--- src/rtl/alu_seq_pkg.sv ---
// Shared opcode/state types and constants for the sequential ALU.
package alu_seq_pkg;

  typedef enum logic [3:0] {
    OP_ADD = 4'd0,
    OP_SUB = 4'd1,
    OP_AND = 4'd2,
    OP_OR  = 4'd3,
    OP_XOR = 4'd4,
    OP_NOR = 4'd5,
    OP_LLS = 4'd6,
    OP_LRS = 4'd7,
    OP_ASR = 4'd8,
    OP_ROL = 4'd9,
    OP_ROR = 4'd10,
    OP_MUL = 4'd11
  } opcode_e;

  typedef enum logic {
    ST_IDLE = 1'b0,
    ST_MUL  = 1'b1
  } state_e;

  // Bit n set means opcode n is reserved.
  localparam logic [15:0] RSVD_OP_MASK = 16'hF000;

endpackage

--- src/rtl/alu_seq_mul.sv ---
// Sequential shift-add multiplier: accumulator holds {partial, multiplier}
// and retires one multiplier bit per step.
module alu_seq_mul
  import alu_seq_pkg::*;
#(
  parameter int WIDTH = 8
) (
  input  logic               clk,
  input  logic               rst_n,
  input  logic               start_i,
  input  logic               step_i,
  input  logic [WIDTH-1:0]   mcand_i,
  input  logic [WIDTH-1:0]   mplier_i,
  output logic               last_o,
  output logic [2*WIDTH-1:0] prod_o
);

  localparam int SHW = $clog2(WIDTH);
  localparam logic [SHW-1:0] CNT_LAST = SHW'(WIDTH - 1);
  localparam logic [SHW-1:0] CNT_ONE  = SHW'(1);

  logic [WIDTH-1:0]   mcand_q, mcand_d;
  logic [2*WIDTH-1:0] acc_q, acc_d;
  logic [SHW-1:0]     cnt_q, cnt_d;
  logic [WIDTH:0]     psum_s;

  // Step datapath and next-state selection.
  always_comb begin
    psum_s  = {1'b0, acc_q[2*WIDTH-1:WIDTH]}
            + (acc_q[0] ? {1'b0, mcand_q} : {(WIDTH+1){1'b0}});
    prod_o  = {psum_s, acc_q[WIDTH-1:1]};
    mcand_d = mcand_q;
    acc_d   = acc_q;
    cnt_d   = cnt_q;
    if (start_i) begin
      mcand_d = mcand_i;
      acc_d   = {{WIDTH{1'b0}}, mplier_i};
      cnt_d   = {SHW{1'b0}};
    end else if (step_i) begin
      acc_d = prod_o;
      cnt_d = cnt_q + CNT_ONE;
    end else begin
      acc_d = acc_q;
    end
  end

  // Multiplier state registers.
  always_ff @(posedge clk or negedge rst_n) begin
    if (!rst_n) begin
      mcand_q <= {WIDTH{1'b0}};
      acc_q   <= {(2*WIDTH){1'b0}};
      cnt_q   <= {SHW{1'b0}};
    end else begin
      mcand_q <= mcand_d;
      acc_q   <= acc_d;
      cnt_q   <= cnt_d;
    end
  end

  assign last_o = (cnt_q == CNT_LAST);

endmodule

--- src/rtl/alu_seq.sv ---
// Sequential ALU: operand registers, single-cycle ops, multi-cycle MUL,
// registered result/flags qualified by a one-cycle done pulse.
module alu_seq
  import alu_seq_pkg::*;
#(
  parameter int WIDTH = 8
) (
  input  logic             clk,
  input  logic             rst_n,
  input  logic [WIDTH-1:0] din_i,
  input  logic             lda_i,
  input  logic             ldb_i,
  input  logic             start_i,
  input  logic [3:0]       control_i,
  output logic             busy_o,
  output logic             done_o,
  output logic [WIDTH-1:0] out_o,
  output logic             cout_o,
  output logic             zero_o,
  output logic             overflow_o,
  output logic             neg_o
);

  localparam int SHW = $clog2(WIDTH);

  state_e             state_q, state_d;
  logic [WIDTH-1:0]   a_q, b_q, out_q;
  logic               cout_q, zero_q, ovf_q, neg_q, done_q;
  logic [SHW-1:0]     amt_s;
  logic [SHW:0]       ramt_s;
  logic [WIDTH:0]     add_s, sub_s, lls_s, lrs_s, asr_s;
  logic [WIDTH-1:0]   alu_res_s, res_s;
  logic               alu_cout_s, alu_ovf_s, cout_s, ovf_s;
  logic               wr_s, mul_start_s, mul_step_s, mul_last_s;
  logic [2*WIDTH-1:0] mul_prod_s;

  // Single-cycle result and flags; shifts carry out the last bit lost.
  always_comb begin
    amt_s      = b_q[SHW-1:0];
    ramt_s     = (SHW+1)'(WIDTH) - {1'b0, amt_s};
    add_s      = {1'b0, a_q} + {1'b0, b_q};
    sub_s      = {1'b0, a_q} + {1'b0, ~b_q} + {{WIDTH{1'b0}}, 1'b1};
    lls_s      = {1'b0, a_q} << amt_s;
    lrs_s      = {a_q, 1'b0} >> amt_s;
    asr_s      = $unsigned($signed({a_q, 1'b0}) >>> amt_s);
    alu_res_s  = {WIDTH{1'b0}};
    alu_cout_s = 1'b0;
    alu_ovf_s  = 1'b0;
    if (RSVD_OP_MASK[control_i]) begin
      alu_res_s = {WIDTH{1'b0}};
    end else begin
      case (opcode_e'(control_i))
        OP_ADD: begin
          alu_res_s  = add_s[WIDTH-1:0];
          alu_cout_s = add_s[WIDTH];
          alu_ovf_s  = (a_q[WIDTH-1] == b_q[WIDTH-1]) && (add_s[WIDTH-1] != a_q[WIDTH-1]);
        end
        OP_SUB: begin
          alu_res_s  = sub_s[WIDTH-1:0];
          alu_cout_s = sub_s[WIDTH];
          alu_ovf_s  = (a_q[WIDTH-1] != b_q[WIDTH-1]) && (sub_s[WIDTH-1] != a_q[WIDTH-1]);
        end
        OP_AND: alu_res_s = a_q & b_q;
        OP_OR:  alu_res_s = a_q | b_q;
        OP_XOR: alu_res_s = a_q ^ b_q;
        OP_NOR: alu_res_s = ~(a_q | b_q);
        OP_LLS: begin
          alu_res_s  = lls_s[WIDTH-1:0];
          alu_cout_s = lls_s[WIDTH];
        end
        OP_LRS: begin
          alu_res_s  = lrs_s[WIDTH:1];
          alu_cout_s = lrs_s[0];
        end
        OP_ASR: begin
          alu_res_s  = asr_s[WIDTH:1];
          alu_cout_s = asr_s[0];
        end
        OP_ROL:  alu_res_s = (a_q << amt_s) | (a_q >> ramt_s);
        OP_ROR:  alu_res_s = (a_q >> amt_s) | (a_q << ramt_s);
        default: alu_res_s = {WIDTH{1'b0}};
      endcase
    end
  end

  // Control FSM: next state, multiplier handshakes and result write select.
  always_comb begin
    state_d     = state_q;
    mul_start_s = 1'b0;
    mul_step_s  = 1'b0;
    wr_s        = 1'b0;
    res_s       = alu_res_s;
    cout_s      = alu_cout_s;
    ovf_s       = alu_ovf_s;
    case (state_q)
      ST_IDLE: begin
        if (start_i && (control_i == OP_MUL)) begin
          mul_start_s = 1'b1;
          state_d     = ST_MUL;
        end else if (start_i) begin
          wr_s = 1'b1;
        end else begin
          state_d = ST_IDLE;
        end
      end
      ST_MUL: begin
        mul_step_s = 1'b1;
        if (mul_last_s) begin
          wr_s    = 1'b1;
          res_s   = mul_prod_s[WIDTH-1:0];
          cout_s  = |mul_prod_s[2*WIDTH-1:WIDTH];
          ovf_s   = 1'b0;
          state_d = ST_IDLE;
        end else begin
          state_d = ST_MUL;
        end
      end
      default: state_d = ST_IDLE;
    endcase
  end

  // State, operand and output registers; loads are dropped while multiplying.
  always_ff @(posedge clk or negedge rst_n) begin
    if (!rst_n) begin
      state_q <= ST_IDLE;
      a_q     <= {WIDTH{1'b0}};
      b_q     <= {WIDTH{1'b0}};
      out_q   <= {WIDTH{1'b0}};
      cout_q  <= 1'b0;
      zero_q  <= 1'b0;
      ovf_q   <= 1'b0;
      neg_q   <= 1'b0;
      done_q  <= 1'b0;
    end else begin
      state_q <= state_d;
      done_q  <= wr_s;
      if (state_q == ST_IDLE && lda_i) a_q <= din_i;
      if (state_q == ST_IDLE && ldb_i) b_q <= din_i;
      if (wr_s) begin
        out_q  <= res_s;
        cout_q <= cout_s;
        ovf_q  <= ovf_s;
        zero_q <= (res_s == {WIDTH{1'b0}});
        neg_q  <= res_s[WIDTH-1];
      end
    end
  end

  alu_seq_mul #(.WIDTH(WIDTH)) u_mul (
    .clk      (clk),
    .rst_n    (rst_n),
    .start_i  (mul_start_s),
    .step_i   (mul_step_s),
    .mcand_i  (a_q),
    .mplier_i (b_q),
    .last_o   (mul_last_s),
    .prod_o   (mul_prod_s)
  );

  assign busy_o     = (state_q == ST_MUL);
  assign done_o     = done_q;
  assign out_o      = out_q;
  assign cout_o     = cout_q;
  assign zero_o     = zero_q;
  assign overflow_o = ovf_q;
  assign neg_o      = neg_q;

endmodule

--- config.mk ---
export PLATFORM = asap7
export DESIGN_NAME = alu_seq
export DESIGN_NICKNAME = d
export VERILOG_FILES = /design/src/rtl/alu_seq_pkg.sv /design/src/rtl/alu_seq_mul.sv /design/src/rtl/alu_seq.sv
export SDC_FILE = /design/constraint.sdc
export NUM_CORES = 1
export LEC_CHECK = 0
export BUFFER_PORTS_ARGS = -buffer_cell BUFx3_ASAP7_75t_R
export CAP_MARGIN = 5
export CORE_ASPECT_RATIO = 0.7
export CORE_MARGIN = 2
export CORE_UTILIZATION = 63
export CORNER = TC
export CTS_CLUSTER_SIZE = 25
export DETAILED_ROUTE_END_ITERATION = 8
export GPL_TIMING_DRIVEN = 0
export HOLD_SLACK_MARGIN = 3.0
export PLACE_DENSITY = 0.94
export SYNTH_ARGS = -nofsm -noshare
export SYNTH_HDL_FRONTEND = slang
export SYNTH_SLANG_ARGS = --single-unit
--- constraint.sdc ---
# times in ps, capacitances in fF
create_clock -name clk -period 620 [get_ports clk]
set_input_delay 31 -clock clk [delete_from_list [all_inputs] [get_ports clk]]
set_output_delay 31 -clock clk [all_outputs]
set_load 0.5 [all_outputs]
--- asap7_excerpts/config.mk ---
# From asap7/config.mk (excerpt)
# The design's config.mk overrides what is set with ?=.
export DONT_USE_CELLS          = *x1p*_ASAP7* *xp*_ASAP7*
export DONT_USE_CELLS          += SDF* ICG*
export IO_PLACER_H             ?= M4
export IO_PLACER_V             ?= M5
export MIN_ROUTING_LAYER       ?= M2
export MIN_CLK_ROUTING_LAYER   ?= M4
export MAX_ROUTING_LAYER       ?= M7
--- asap7_excerpts/tech.lef ---
# From asap7/lef/asap7_tech_1x_201209.lef (excerpt)
LAYER M2
  TYPE ROUTING ;
  DIRECTION HORIZONTAL ;
  WIDTH 0.018 ;
  PITCH 0.045 0.036 ;
END M2
LAYER M3
  TYPE ROUTING ;
  DIRECTION VERTICAL ;
  PITCH 0.036 ;
  WIDTH 0.018 ;
END M3
LAYER M4
  TYPE ROUTING ;
  DIRECTION HORIZONTAL ;
  PITCH 0.048 ;
  WIDTH 0.024 ;
END M4
LAYER M5
  TYPE ROUTING ;
  DIRECTION VERTICAL ;
  PITCH 0.048 ;
  WIDTH 0.024 ;
END M5
LAYER M6
  TYPE ROUTING ;
  DIRECTION HORIZONTAL ;
  PITCH 0.064 ;
  WIDTH 0.032 ;
END M6
LAYER M7
  TYPE ROUTING ;
  DIRECTION VERTICAL ;
  PITCH 0.064 ;
  WIDTH 0.032 ;
  TYPE ROUTING ;
  DIRECTION VERTICAL ;
END M7
# From asap7/lef/asap7sc7p5t_28_R_1x_220121a.lef (excerpt)
SITE asap7sc7p5t
  CLASS CORE ;
  SIZE 0.054 BY 0.270 ;
END asap7sc7p5t
--- asap7_excerpts/setRC.tcl ---
# From asap7/setRC.tcl (excerpt)
# kohm/um and fF/um, for estimates until the routed wires are extracted.
set_layer_rc -layer M2 -resistance 4.62311E-02 -capacitance 1.84542E-01
set_layer_rc -layer M3 -resistance 3.63251E-02 -capacitance 1.53955E-01
set_layer_rc -layer M4 -resistance 2.03083E-02 -capacitance 1.89434E-01
set_layer_rc -layer M5 -resistance 1.93005E-02 -capacitance 1.71593E-01
set_layer_rc -layer M6 -resistance 1.18619E-02 -capacitance 1.76146E-01
set_layer_rc -layer M7 -resistance 1.25311E-02 -capacitance 1.47030E-01
set_wire_rc -signal -resistance 3.23151E-02 -capacitance 1.73323E-01
set_wire_rc -clock -resistance 5.13971E-02 -capacitance 1.44549E-01
--- asap7_excerpts/cells.lib ---
/* An excerpt, not the whole library; the values are those that the flow read. Cells: for some kinds
   of gate, the type with the most total area after synthesis of the first run. It also covers part
   of the worst setup path after layout of the first run. Some of that path's arcs have their delay
   table, in full. Where several tables fit an arc's edges, the slowest sets its delay; tables that
   set no delay on this path are left out. The other tables are samples, cut to their first index
   points. All files have the units and conditions of the first. Other cells, attributes and tables
   are omitted. */
/* asap7/lib/NLDM/asap7sc7p5t_AO_RVT_TT_nldm_211120.lib.gz */
library (asap7sc7p5t_AO_RVT_TT_nldm_211120) {
  delay_model : table_lookup;
  capacitive_load_unit (1,ff);
  leakage_power_unit : "1pW";
  time_unit : "1ps";
  voltage_unit : "1V";
  nom_temperature : 25;
  nom_voltage : 0.7;
  operating_conditions (PVT_0P7V_25C) {
    process : 1;
    temperature : 25;
    voltage : 0.7;
  }
  cell (AO21x1_ASAP7_75t_R) {
    area : 0.08748;
    leakage_power () {
      value : 121.333;
    }
    pin (Y) {
      direction : output;
      function : "(A1 * A2) + (B)";
    }
    pin (A1) {
      direction : input;
      capacitance : 0.556025;
      rise_capacitance : 0.556025;
      fall_capacitance : 0.547479;
    }
    pin (A2) {
      direction : input;
      capacitance : 0.57002;
      rise_capacitance : 0.57002;
      fall_capacitance : 0.56961;
    }
    pin (B) {
      direction : input;
      capacitance : 0.570737;
      rise_capacitance : 0.56451;
      fall_capacitance : 0.570737;
    }
  }
}
/* asap7/lib/NLDM/asap7sc7p5t_INVBUF_RVT_TT_nldm_220122.lib.gz */
library (asap7sc7p5t_INVBUF_RVT_TT_nldm_211120) {
  lu_table_template (delay_template_7x7_x1) {
    variable_1 : input_net_transition;
    variable_2 : total_output_net_capacitance;
  }
  cell (INVx1_ASAP7_75t_R) {
    area : 0.04374;
    pin (Y) {
      direction : output;
      function : "!A";
      timing () {
        related_pin : "A";
        timing_sense : negative_unate;
        timing_type : combinational;
        cell_rise (delay_template_7x7_x1) {
          index_1 ("5, 10, 20, 40, 80, 160, 320");
          index_2 ("0.72, 1.44, 2.88, 5.76, 11.52, 23.04, 46.08");
          values ( \
            "6.90715, 9.84125, 15.5755, 26.9756, 49.6911, 95.0852, 185.841", \
            "8.69936, 11.6159, 17.3129, 28.738, 51.4415, 96.774, 187.526", \
            "11.5932, 15.2686, 21.1646, 32.4575, 55.0418, 100.506, 191.151", \
            "15.6899, 20.6986, 28.2361, 39.9619, 62.513, 107.798, 198.791", \
            "21.0838, 28.1233, 38.7407, 54.3196, 77.9532, 123.03, 213.516", \
            "28.5652, 38.3047, 53.061, 74.7708, 106.1, 154.007, 243.749", \
            "38.8422, 52.0426, 72.259, 102.852, 146.785, 210.057, 305.864" \
          );
        }
      }
    }
    pin (A) {
      direction : input;
      capacitance : 0.619928;
      rise_capacitance : 0.619928;
      fall_capacitance : 0.619647;
    }
  }
}
/* asap7/lib/NLDM/asap7sc7p5t_OA_RVT_TT_nldm_211120.lib.gz */
library (asap7sc7p5t_OA_RVT_TT_nldm_211120) {
  cell (OA21x2_ASAP7_75t_R) {
    area : 0.10206;
    leakage_power () {
      value : 177.822;
    }
    pin (Y) {
      direction : output;
      function : "(A1 * B) + (A2 * B)";
    }
    pin (A1) {
      direction : input;
      capacitance : 0.554684;
      rise_capacitance : 0.547145;
      fall_capacitance : 0.554684;
    }
    pin (A2) {
      direction : input;
      capacitance : 0.584891;
      rise_capacitance : 0.583924;
      fall_capacitance : 0.584891;
    }
    pin (B) {
      direction : input;
      capacitance : 0.572654;
      rise_capacitance : 0.572654;
      fall_capacitance : 0.565111;
    }
  }
}
/* asap7/lib/NLDM/asap7sc7p5t_SEQ_RVT_TT_nldm_220123.lib */
library (asap7sc7p5t_SEQ_RVT_TT_nldm_220123) {
  power_lut_template (passive_power_template_7x1) {
    variable_1 : input_transition_time;
  }
  cell (DFFASRHQNx1_ASAP7_75t_R) {
    area : 0.37908;
    leakage_power () {
      value : 288.555;
    }
    pin (QN) {
      direction : output;
      function : "IQN";
    }
    pin (CLK) {
      direction : input;
      capacitance : 0.462899;
      rise_capacitance : 0.462899;
      fall_capacitance : 0.461096;
      internal_power () {
        when : "(!D * !RESETN * !SETN * !QN)";
        rise_power (passive_power_template_7x1) {
          index_1 ("5, 10, 20");
          values ( \
            "0.267014, 0.264108, 0.259228" \
          );
        }
      }
    }
    pin (D) {
      direction : input;
      capacitance : 0.561679;
      rise_capacitance : 0.561679;
      fall_capacitance : 0.558755;
    }
    pin (RESETN) {
      direction : input;
      capacitance : 0.73979;
      rise_capacitance : 0.73979;
      fall_capacitance : 0.737324;
    }
    pin (SETN) {
      direction : input;
      capacitance : 1.07945;
      rise_capacitance : 1.07724;
      fall_capacitance : 1.07945;
    }
    ff (IQN,IQNN) {
      clear : "!SETN";
      clocked_on : "CLK";
      next_state : "!D";
      preset : "!RESETN";
    }
  }
}
/* asap7/lib/NLDM/asap7sc7p5t_SIMPLE_RVT_TT_nldm_211120.lib.gz */
library (asap7sc7p5t_SIMPLE_RVT_TT_nldm_211120) {
  lu_table_template (delay_template_7x7_x1) {
    variable_1 : input_net_transition;
    variable_2 : total_output_net_capacitance;
  }
  cell (MAJx2_ASAP7_75t_R) {
    area : 0.13122;
    pin (Y) {
      direction : output;
      function : "(A * B) + (A * C) + (B * C)";
      timing () {
        related_pin : "C";
        timing_sense : positive_unate;
        timing_type : combinational;
        when : "(!A * B)";
        cell_fall (delay_template_7x7_x1) {
          index_1 ("5, 10, 20, 40, 80, 160, 320");
          index_2 ("1.44, 2.88, 5.76, 11.52, 23.04, 46.08, 92.16");
          values ( \
            "27.1026, 30.654, 36.5086, 46.7065, 65.8418, 103.434, 178.365", \
            "28.7274, 32.2831, 38.1369, 48.3379, 67.4714, 105.066, 179.999", \
            "31.6061, 35.1627, 41.0159, 51.2183, 70.3566, 107.958, 182.889", \
            "36.8218, 40.3671, 46.2383, 56.4334, 75.5673, 113.171, 188.101", \
            "44.6411, 48.3506, 54.463, 64.8294, 84.0649, 121.66, 196.604", \
            "55.4399, 59.5234, 65.8787, 76.5576, 95.9765, 133.694, 208.677", \
            "70.453, 75.0153, 81.9651, 93.1067, 112.764, 150.518, 225.639" \
          );
        }
      }
    }
    pin (A) {
      direction : input;
      capacitance : 0.597618;
      rise_capacitance : 0.597254;
      fall_capacitance : 0.597618;
    }
    pin (B) {
      direction : input;
      capacitance : 1.12771;
      rise_capacitance : 1.11877;
      fall_capacitance : 1.12771;
    }
    pin (C) {
      direction : input;
      capacitance : 0.95901;
      rise_capacitance : 0.95901;
      fall_capacitance : 0.958178;
    }
  }
  cell (NAND2x1_ASAP7_75t_R) {
    area : 0.08748;
    leakage_power () {
      value : 91.2355;
    }
    pin (Y) {
      direction : output;
      function : "(!A) + (!B)";
    }
    pin (A) {
      direction : input;
      capacitance : 0.990183;
      rise_capacitance : 0.990183;
      fall_capacitance : 0.953971;
    }
    pin (B) {
      direction : input;
      capacitance : 0.990331;
      rise_capacitance : 0.988843;
      fall_capacitance : 0.990331;
    }
  }
}
## The excerpt's cells in the synthesized netlist of the first run

Instances and area:

| library cell | number | area (um^2) |
|---|---|---|
| DFFASRHQNx1 | 56 | 21.228 |
| AO21x1 | 66 | 5.774 |
| NAND2x1 | 60 | 5.249 |
| OA21x2 | 45 | 4.593 |
| INVx1 | 44 | 1.925 |
| MAJx2 | 13 | 1.706 |
| types not in the excerpt (39) | 383 | 42.180 |
| all cells | 667 | 82.654 |

## Worst setup path after layout of the first run, arc by arc

Loads are pin plus wire capacitance. Wire resistance can move a delay away from a plain table lookup.

- Path kind: register to register
- Clock arrival at the launching flip-flop: 61.7 ps

Arcs:

| library cell | timing arc | edge in and out | input wire delay (ps) | input slew (ps) | load (fF) | cell delay (ps) |
|---|---|---|---|---|---|---|
| DFFASRHQNx1 | CLK to QN | rise to fall | 0.0 | 31.5 | 4.76 | 83.9 |
| BUFx2 | A to Y | fall to fall | 0.7 | 53.7 | 7.91 | 45.0 |
| OR3x1 | B to Y | fall to fall | 1.5 | 33.9 | 0.68 | 33.9 |
| INVx1 | A to Y | fall to rise | 0.0 | 12.0 | 2.59 | 16.9 |
| FAx1 | CI to CON | rise to fall | 0.1 | 26.2 | 1.52 | 25.7 |
| FAx1 | CI to CON | fall to rise | 0.1 | 33.9 | 0.69 | 27.2 |
| INVx1 | A to Y | rise to fall | 0.0 | 38.1 | 4.09 | 28.2 |
| FAx1 | B to CON | fall to rise | 0.3 | 36.2 | 1.98 | 40.4 |
| INVx1 | A to Y | rise to fall | 0.2 | 56.2 | 2.04 | 23.4 |
| OR2x2 | B to Y | fall to fall | 0.2 | 27.2 | 1.03 | 28.5 |
| MAJx2 | C to Y | fall to fall | 0.1 | 10.6 | 0.62 | 26.9 |
| OA21x2 | A2 to Y | fall to fall | 0.0 | 10.7 | 3.30 | 29.5 |
| OA21x2 | A2 to Y | fall to fall | 0.4 | 18.3 | 0.75 | 26.0 |
| OA21x2 | A2 to Y | fall to fall | 0.1 | 9.1 | 0.89 | 23.5 |
| OA21x2 | A2 to Y | fall to fall | 0.1 | 10.0 | 1.73 | 25.8 |
| AO32x1 | A1 to Y | fall to fall | 0.2 | 12.8 | 1.34 | 31.4 |
| AOI21x1 | B to Y | fall to rise | 0.2 | 16.1 | 0.76 | 13.8 |

- Arrival time: 595.9 ps
- Required time: 666.8 ps
- Setup slack: 70.9 ps

==> impl_metrics.py, run 1 <==
metrics = {
    "yosys": {
        "ys_top_cells_by_area": "DFFASRHQNx1, AO21x1, NAND2x1",
        "postSynthAreaPerCell_um2": 0.124,
        "synthArstFlopShare_pct": 100,
        "yosysTopAreaCellShare_pct": 25.7,
        "yosys.area.top_type": "DFFASRHQNx1",
        "synth_flop_cell": "DFFASRHQNx1",
        "ys_seq_area_share_pct": 25.7,
        "synthTopCellsByCount": "AO21x1, NAND2x1, DFFASRHQNx1",
        "synth_cells": 667,
        "yosysMostFrequentCell": "AO21x1",
        "synth-seq-cells": 56,
        "syn_area_um2": 82.7,
        "yosys_warnings": 1,
        "yosys.cell_types.count": 45,
    },
    "sta": {
        "slew-limit-headroom_pct": 44.5,
        "worst_slew_pin_slew_ps": 177,
        "rsz0062_at_grt": "no",
        "finalSetupViolCount": 0,
        "fin_crit_ps": 549,
        "max_clock_freq_mhz": 1820,
        "finalMaxSlewViolations": 0,
        "whs_ps": 4.59,
        "finalWorstSetupSlack_ps": 70.9,
        "tns_ps": 0,
        "final.setup_skew_ps": 4.59,
        "finalCritPeriodShare_pct": 88.6,
        "final-hold-violation-count": 0,
    },
    "floorplanning": {
        "die_y_um": 13.6,
        "die_area_um2": 240,
        "rows": 34,
        "core_um2": 125,
        "initial_core_util_pct": 66.2,
        "io-pin-count": 31,
        "die_w_um": 17.7,
    },
    "setup_path": {
        "crit_path_max_incr_delay_ps": 84,
        "worstPathRequired_ps": 667,
        "end_kind": "flop",
        "start_kind": "flop",
        "path_common_cell": "OA21x2",
        "crit_type": "flop to flop",
        "crit_family": "compound AO/OA/AOI/OAI gates",
        "critPathArrivalTime_ps": 596,
        "worstPathCellList": "BUFx2 -> OR3x1 -> INVx1 -> FAx1 -> FAx1 -> INVx1 -> FAx1 -> INVx1 -> OR2x2 -> MAJx2 -> OA21x2 -> OA21x2 -> OA21x2 -> OA21x2 -> AO32x1 -> AOI21x1",
        "critical-path-slowest-cell": "DFFASRHQNx1",
        "worstPathMaxFanout": 10,
        "path_buf_inv": 4,
    },
    "clocking": {
        "htree_levels": 2,
        "clk_pin_slew_ps": 32,
        "cts_tree": "done",
        "clk_latency_ps": 62,
        "cts_resized": 0,
        "cts_root_buffer": "BUFx4",
        "cts_inserted_buffers": 5,
        "cts.sinks": 56,
        "cts_max_path_buffers": 2,
    },
    "placement": {
        "place.gp.congestion": 0.657,
        "port_buffers": 28,
        "pre_cts_ws_ps": 76.4,
        "dp.final_hpwl_um": 1690,
        "dp.cells": 818,
    },
    "final_layout": {
        "drive_above_1_share_pct": 35.7,
        "diodes": 0,
        "final_cells": 835,
        "postLayoutCoreUtil_pct": 72.8,
        "fin_nets": 789,
        "syn2layout_area_growth_pct": 10.1,
    },
    "routing": {
        "ant_nets": 0,
        "first_pass_iters": 4,
        "drc_errors": 0,
        "routed_wl_um": 2170,
        "wl_per_cell_um": 2.60,
        "via_per_inst": 8.73,
        "num_vias": 7291,
        "drt_iter0_drc": 317,
    },
    "power": {
        "power_leakage_uw": 0.0681,
        "pwr_density_cell_nw_per_um2": 12400,
        "ir_drop_mv": 3.58,
    },
    "global_route": {
        "grt_pass1_wl_um": 3290,
        "grt_pass1_vias": 6278,
        "grt_use_total_pct": 10.6,
        "grt_max_degree": 57,
        "gr-total-overflow": 0,
    },
    "outcome": {
        "run_status": "finished clean",
    },
    "worst_hold_path": {
        "hold_path_class": "input pin to asynchronous set/reset pin",
    },
    "run": {
        "drv_cap": 0,
    },
}
## worst paths after layout
check,from,end,slack [ps],cells after the start
max,u_mul.acc_q[0],cout_o,71,16
min,rst_n,u_mul.mcand_q[6],5,2
max reg2reg,u_mul.acc_q[0],cout_o,71,16
min reg2reg,out_o[5],out_o[5],56,1
max in group asynchronous,rst_n,u_mul.cnt_q[1],573,2
min in group clk,din_i[7],b_q[7],6,3
## per-layer routing
layer  wire length [um]  vias to the layer above  track usage, %  share of wire, %
M2                  652                     3774            24.6                30
M1                    -                     2510               -                 -
M4                  483                       78            4.84                22
M3                  969                      925            20.0                45
M5                   53                        4            2.03               2.4
M6                    9                        0           0.222              0.41
M7                    0                        -               0                 0
## flip-flops by register name, indices dropped and copies added, names as in the netlist
name	cells
u_mul.acc_q	16
a_q	8
b_q	8
out_o	8
u_mul.mcand_q	8
u_mul.cnt_q	3
busy_o	1
cout_o	1
done_o	1
overflow_o	1
zero_o	1
## layout make-up
| type | count | area [um2] |
|---|---|---|
| Clock buffer | 7 | 0.758 |
| Fill cell | 607 | 33.9 |
| Clock inverter | 1 | 0.0875 |
| Buffer | 56 | 4.88 |
| Tie cell | 56 | 2.45 |
| Tap cell | 68 | 1.98 |
| Inverter | 47 | 2.11 |
| Timing Repair Buffer | 37 | 3.11 |
| Sequential cell | 56 | 21.2 |
| Multi-Input combinational cell | 507 | 54.4 |
## cells in the final DEF (no fill, tap or decap), types with 2 or more instances in the layout
cell         count
BUFx12f          2
INVx1           44
XOR2x2          10
MAJx2           13
BUFx3           39
XNOR2x2         20
AND4x1           8
AOI21x1          9
AO21x1          66
AOI22x1          4
OAI21x1         20
AND3x1          35
OR4x1           13
AO22x1           8
AO32x1           8
BUFx6f           3
BUFx4            5
OAI22x1          8
FAx1             6
OR3x1           31
NAND3x1          3
TIEHIx1         56
NOR2x1          26
NAND2x1         60
AO221x1         16
BUFx2           49
DFFASRHQNx1     56
AND5x1           5
OA21x2          45
OR2x2           20
OA211x2         27
AOI211x1         5
OR5x1            4
INVx2            2
AND2x2          28
## logic make-up (layout without fill, tap and decap cells)
| logic type | after synthesis | count (layout) | share of synthesized area (%) |
|---|---|---|---|
| AND/OR/NAND/NOR | 235 | 235 | 26.0 |
| adder cells (fa/ha/maj) | 19 | 19 | 3.55 |
| buffers and inverters | 103 | 148 | 8.47 |
| other | 1 | 56 | 0.0529 |
| AO/OA/AOI/OAI | 222 | 222 | 30.2 |
| XOR/XNOR | 31 | 31 | 6.03 |
| flip-flops | 56 | 56 | 25.7 |
## through the flow
step	total power [uW]	cell area, um2
floorplan	932	85.1
global placement	1040	89.5
detailed placement	1060	89.5
CTS	1110	91.0
global route	1160	91.0
finish	1130	91.0
## repair_timing
action / 4_1_cts / 5_1_grt
hold buffers: 9 / 0
setup buffers: 0 / 0
endpoints found under the hold margin: 72 / 0
## power by group
part	leakage [uW]	switching, uW	internal, uW	total [uW]
Sequential	0.00948	44.2	169	213
Combinational	0.0576	450	410	860
Clock	0.00101	33.8	22.5	56.3
No activity file was read; power rests on OpenSTA's default activity.
==> inputs of run 2 (changes only) <==
Clock period 620 ps to 540 ps, I/O delays scaled along.
==> run 2 against run 1 <==
Wire length is 0.23% lower. Flip-flop and latch count is the same. Hold slack worse by 4.2 ps. Sequential share of layout area barely moved. Clock-buffer cell count is the same.
==> impl_metrics.py, run 2 (synthesized netlist as in run 1, its figures left out) <==
metrics = {
    "outcome": {
        "run_status": "finished clean",
    },
    "clocking": {
        "cts_tree": "done",
        "cts_inserted_buffers": 5,
        "cts_root_buffer": "BUFx4",
        "cts_resized": 0,
        "htree_levels": 2,
        "clk_latency_ps": 62,
        "cts_max_path_buffers": 2,
        "clk_pin_slew_ps": 30,
        "cts.sinks": 56,
    },
    "placement": {
        "place.gp.congestion": 0.657,
        "dp.cells": 818,
        "port_buffers": 28,
        "pre_cts_ws_ps": -3.62,
        "dp.final_hpwl_um": 1690,
    },
    "global_route": {
        "grt_use_total_pct": 10.6,
        "grt_pass1_vias": 6265,
        "grt_max_degree": 57,
        "gr-total-overflow": 0,
        "grt_pass1_wl_um": 3280,
    },
    "routing": {
        "drc_errors": 0,
        "ant_nets": 0,
        "first_pass_iters": 4,
        "via_per_inst": 8.65,
        "routed_wl_um": 2170,
        "wl_per_cell_um": 2.59,
        "drt_iter0_drc": 259,
        "num_vias": 7232,
    },
    "sta": {
        "whs_ps": 0.383,
        "finalWorstSetupSlack_ps": 17.1,
        "final-hold-violation-count": 0,
        "max_clock_freq_mhz": 1910,
        "finalMaxSlewViolations": 0,
        "finalCritPeriodShare_pct": 96.8,
        "tns_ps": 0,
        "slew-limit-headroom_pct": 44.2,
        "final.setup_skew_ps": 4.03,
        "worst_slew_pin_slew_ps": 179,
        "finalSetupViolCount": 0,
        "fin_crit_ps": 523,
        "rsz0062_at_grt": "no",
    },
    "setup_path": {
        "critPathArrivalTime_ps": 569,
        "end_kind": "flop",
        "worstPathMaxFanout": 10,
        "start_kind": "flop",
        "worstPathRequired_ps": 587,
        "crit_type": "flop to flop",
    },
    "final_layout": {
        "seqCellArea_um2": 21.2,
        "layout_commonest_cell": "AO21x1",
        "diodes": 0,
        "drive_above_1_share_pct": 35.8,
        "largest_reg_flops": 16,
        "final_cell_mix": "AO21x1, NAND2x1, DFFASRHQNx1, TIEHIx1, BUFx2",
        "fin_nets": 790,
        "n_fill_cell": 603,
        "syn2layout_area_growth_pct": 10.2,
        "postLayoutCoreUtil_pct": 72.9,
        "top_register": "u_mul.acc_q",
        "multi_input_area_um2": 54.4,
        "final_cells": 836,
    },
    "power": {
        "switching_power_uw": 606,
        "power_leakage_uw": 0.0682,
        "p_sw_share_pct": 46.8,
        "internal_power_uw": 690,
        "power.share.combinational_pct": 76.2,
        "p_seq_share_pct": 18.8,
        "pwr_density_cell_nw_per_um2": 14200,
        "ir_drop_mv": 4.22,
        "clkPwrFrac_pct": 5.0,
    },
    "run": {
        "drv_cap": 0,
    },
    "floorplanning": {
        "io-pin-count": 31,
        "core_um2": 125,
        "initial_core_util_pct": 66.2,
        "rows": 34,
        "die_area_um2": 240,
        "die_w_um": 17.7,
        "die_y_um": 13.6,
    },
    "worst_hold_path": {
        "hold_path_class": "input pin to asynchronous set/reset pin",
    },
}
run 2: changes by cell type in the layout (fill, tap and decap cells not counted), sizes merged:
cell and change:
BUF +1
run 2: area by class of cell:
class	count	share of cell area [%]
Tie cell	56	2.69
Clock buffer	7	0.832
Inverter	47	2.32
Tap cell	68	2.18
Sequential cell	56	23.3
Timing Repair Buffer	39	3.59
Buffer	55	5.28
Multi-Input combinational cell	507	59.7
Clock inverter	1	0.0960
run 2: path summary, 6_finish.rpt:
check,start,end,slack (ps),depth (start not counted)
worst max-delay path,u_mul.acc_q[0],cout_o,17,16
worst min-delay path,rst_n,u_mul.mcand_q[6],0.4,2
worst max register to register,u_mul.acc_q[0],cout_o,17,16
worst min register to register,out_o[5],out_o[5],56,1
max in group asynchronous,rst_n,u_mul.acc_q[14],494,2
min in group clk,start_i,overflow_o,6,5
run 2: worst max-delay path, cell delays in order (launching register included):
cell and delay (ps):
DFFASRHQNx1 67, BUFx2 39, OR3x1 34, INVx1 17, FAx1 26, FAx1 27
INVx1 28, FAx1 40, INVx1 23, OR2x2 28, MAJx2 27, OA21x2 29
OA21x2 26, OA21x2 23, OA21x2 26, AO32x1 31, AOI21x1 14
run 2: power by group through the flow:
stage                     clock network (uW)  registers (uW)  logic, uW
after detailed placement                   0             248        964
after CTS                               64.8             243        967
after floorplan                            0             239        831
final                                   64.8             244        988
after global placement                     0             246        948
after global routing                    68.4             246       1010
run 2: metal layers:
metal	global-route usage [%]	up-vias	routed length [um]
M6	0.222	0	5
M1	-	2512	-
M4	4.76	76	498
M2	24.5	3720	640
M5	1.99	5	47
M7	0	-	0
M3	20.0	919	972
run 2: timing repair:
item                                    CTS  global route
endpoints found under the setup margin    2             0
hold buffers                             10             0
endpoints found under the hold margin    72             0
setup buffers                             1             0
run 2: per-stage QoR:
stage	area [um2]	power (uW)
after detailed placement	89.5	1210
after global routing	91.1	1330
after global placement	89.5	1190
after floorplan	85.1	1070
after CTS	91.1	1270
final	91.1	1300
==> inputs of run 3 (changes only) <==
Settings changed: CTS_BUF_LIST set to BUFx16f_ASAP7_75t_R.
==> run 3 against run 2 <==
Clock-buffer cell count shrank 2. Register-to-register slack lost 2 ps. Power grew 3.9%. Hold slack gained 6.2 ps. Wire length grew 1.6%. Critical path depth is the same. Core utilization grew 0.18 points. First-iteration DRC count grew 36%. Flip-flop and latch count is the same. Global-route usage grew 0.14 points.
==> impl_metrics.py, run 3 (synthesized netlist as in run 1, its figures left out) <==
metrics = {
    "routing": {
        "ant_nets": 0,
        "wl_per_cell_um": 2.66,
        "num_vias": 7308,
        "first_pass_iters": 6,
        "via_per_inst": 8.85,
        "drt_iter0_drc": 353,
        "routed_wl_um": 2200,
        "drc_errors": 0,
    },
    "final_layout": {
        "multi_input_area_um2": 54.4,
        "layout_commonest_cell": "AO21x1",
        "n_fill_cell": 589,
        "fin_nets": 780,
        "syn2layout_area_growth_pct": 10.5,
        "final_cell_area_um2": 91.3,
        "seqCellArea_um2": 21.2,
        "final_cells": 826,
        "drive_above_1_share_pct": 34.8,
        "diodes": 0,
        "top_register": "u_mul.acc_q",
        "final_cell_mix": "AO21x1, NAND2x1, DFFASRHQNx1, TIEHIx1",
        "largest_reg_flops": 16,
    },
    "setup_path": {
        "worstPathMaxFanout": 10,
        "end_kind": "flop",
        "worstPathRequired_ps": 565,
        "critPathArrivalTime_ps": 551,
        "start_kind": "flop",
        "reg2reg_slack_ps": 15,
        "rr_startpoint": "u_mul.acc_q[0]",
        "worstReg2RegEnd": "cout_o",
        "cp-startpoint": "u_mul.acc_q[0]",
        "reg2reg_depth": 16,
        "crit_type": "flop to flop",
    },
    "global_route": {
        "grt.m4_usage_pct": 4.97,
        "busiest_layer": "M2",
        "grt_use_m3_pct": 20.4,
        "grt_pass1_vias": 6277,
        "grt_use_m2_pct": 24.8,
        "grt_use_total_pct": 10.7,
        "grt_max_degree": 57,
        "gr-total-overflow": 0,
        "grt_pass1_wl_um": 3330,
    },
    "power": {
        "pwr_density_cell_nw_per_um2": 14800,
        "ir_drop_mv": 4.23,
        "power_leakage_uw": 0.0693,
    },
    "placement": {
        "dp.final_hpwl_um": 1690,
        "port_buffers": 28,
        "pre_cts_ws_ps": -3.62,
        "place_area_um2": 89.5,
        "dp.cells": 818,
        "place.gp.congestion": 0.657,
    },
    "sta": {
        "worst_slew_pin_slew_ps": 175,
        "finalWorstSetupSlack_ps": 14.8,
        "slew-limit-headroom_pct": 45.3,
        "finalCritPeriodShare_pct": 97.3,
        "final-hold-violation-count": 0,
        "finalSetupViolCount": 0,
        "finalMaxSlewViolations": 0,
        "max_clock_freq_mhz": 1900,
        "rsz0062_at_grt": "no",
        "final.setup_skew_ps": 4.23,
        "fin_crit_ps": 525,
    },
    "worst_hold_path": {
        "hold_path_class": "input pin to flop",
        "holdPathEnd": "b_q[7]",
        "whs_path_depth": 2,
        "hp-start": "din_i[7]",
    },
    "floorplanning": {
        "rows": 34,
        "die_y_um": 13.6,
        "core_um2": 125,
        "initial_core_util_pct": 66.2,
        "io-pin-count": 31,
        "die_w_um": 17.7,
        "die_area_um2": 240,
    },
    "clocking": {
        "cts_tree": "done",
        "cts_root_buffer": "BUFx16f",
        "clk_latency_ps": 44,
        "htree_levels": 2,
        "cts_resized": 0,
        "cts.sinks": 56,
        "cts_inserted_buffers": 5,
        "cts_max_path_buffers": 2,
        "hold_buffers": 0,
        "clk_pin_slew_ps": 14,
    },
    "outcome": {
        "run_status": "finished clean",
    },
    "run": {
        "drv_cap": 0,
    },
}
run 3: worst max-delay path, stage by stage (launching register included):
cell and delay (ps):
DFFASRHQNx1 63, BUFx2 39, OR3x1 34, INVx1 17, FAx1 26, FAx1 27, INVx1 27, FAx1 37
INVx1 24, OR2x2 29, MAJx2 27, OA21x2 29, OA21x2 26, OA21x2 23, OA21x2 27, AO32x1 34
AOI21x1 15
run 3: what timing repair did:
item	CTS	global route
endpoints found under the hold margin	0	0
setup buffers	1	0
endpoints found under the setup margin	2	1
pin swaps	0	1
gates cloned	0	0
run 3: metal layers:
metal	vias up	routed length, um
M1	2492	-
M2	3743	653
M3	975	991
M4	88	497
M5	10	49
M6	0	8
M7	-	0
run 3: worst max path at each step:
stage / to / slack [ps] / depth (start not counted)
2_1_floorplan: cout_o / 28 / 16
3_3_place_gp: zero_o / 0.3 / 16
3_5_place_dp: zero_o / -4 / 16
4_1_cts: cout_o / 17 / 16
5_1_grt: cout_o / 4 / 16
6_report: cout_o / 15 / 16
run 3: area by class of cell:
class	count	area share (%)
Tie cell	56	2.68
Clock inverter	3	0.208
Sequential cell	56	23.3
Multi-Input combinational cell	507	59.6
Buffer	55	5.27
Tap cell	68	2.17
Clock buffer	5	1.76
Inverter	47	2.32
Timing Repair Buffer	29	2.78
run 3: stage by stage:
stage / setup TNS (ps) / util (%) / hold slack [ps] / power (uW)
detailed placement: -6.37 / 71.6 / 54.0 / 1210
floorplan: 0 / - / 5.84 / 1070
CTS: 0 / 73.1 / 6.17 / 1320
finish: 0 / 73.1 / 6.61 / 1350
global placement: 0 / 71.6 / 54.1 / 1190
global route: 0 / 73.1 / 5.91 / 1380
run 3: where the power goes:
part / switching (uW) / internal (uW) / total, uW / leakage (uW)
registers: 50.8 / 195 / 246 / 0.00948
logic: 520 / 470 / 990 / 0.0571
clock network: 45.6 / 65.7 / 111 / 0.00274
total: 616 / 731 / 1350 / 0.0693
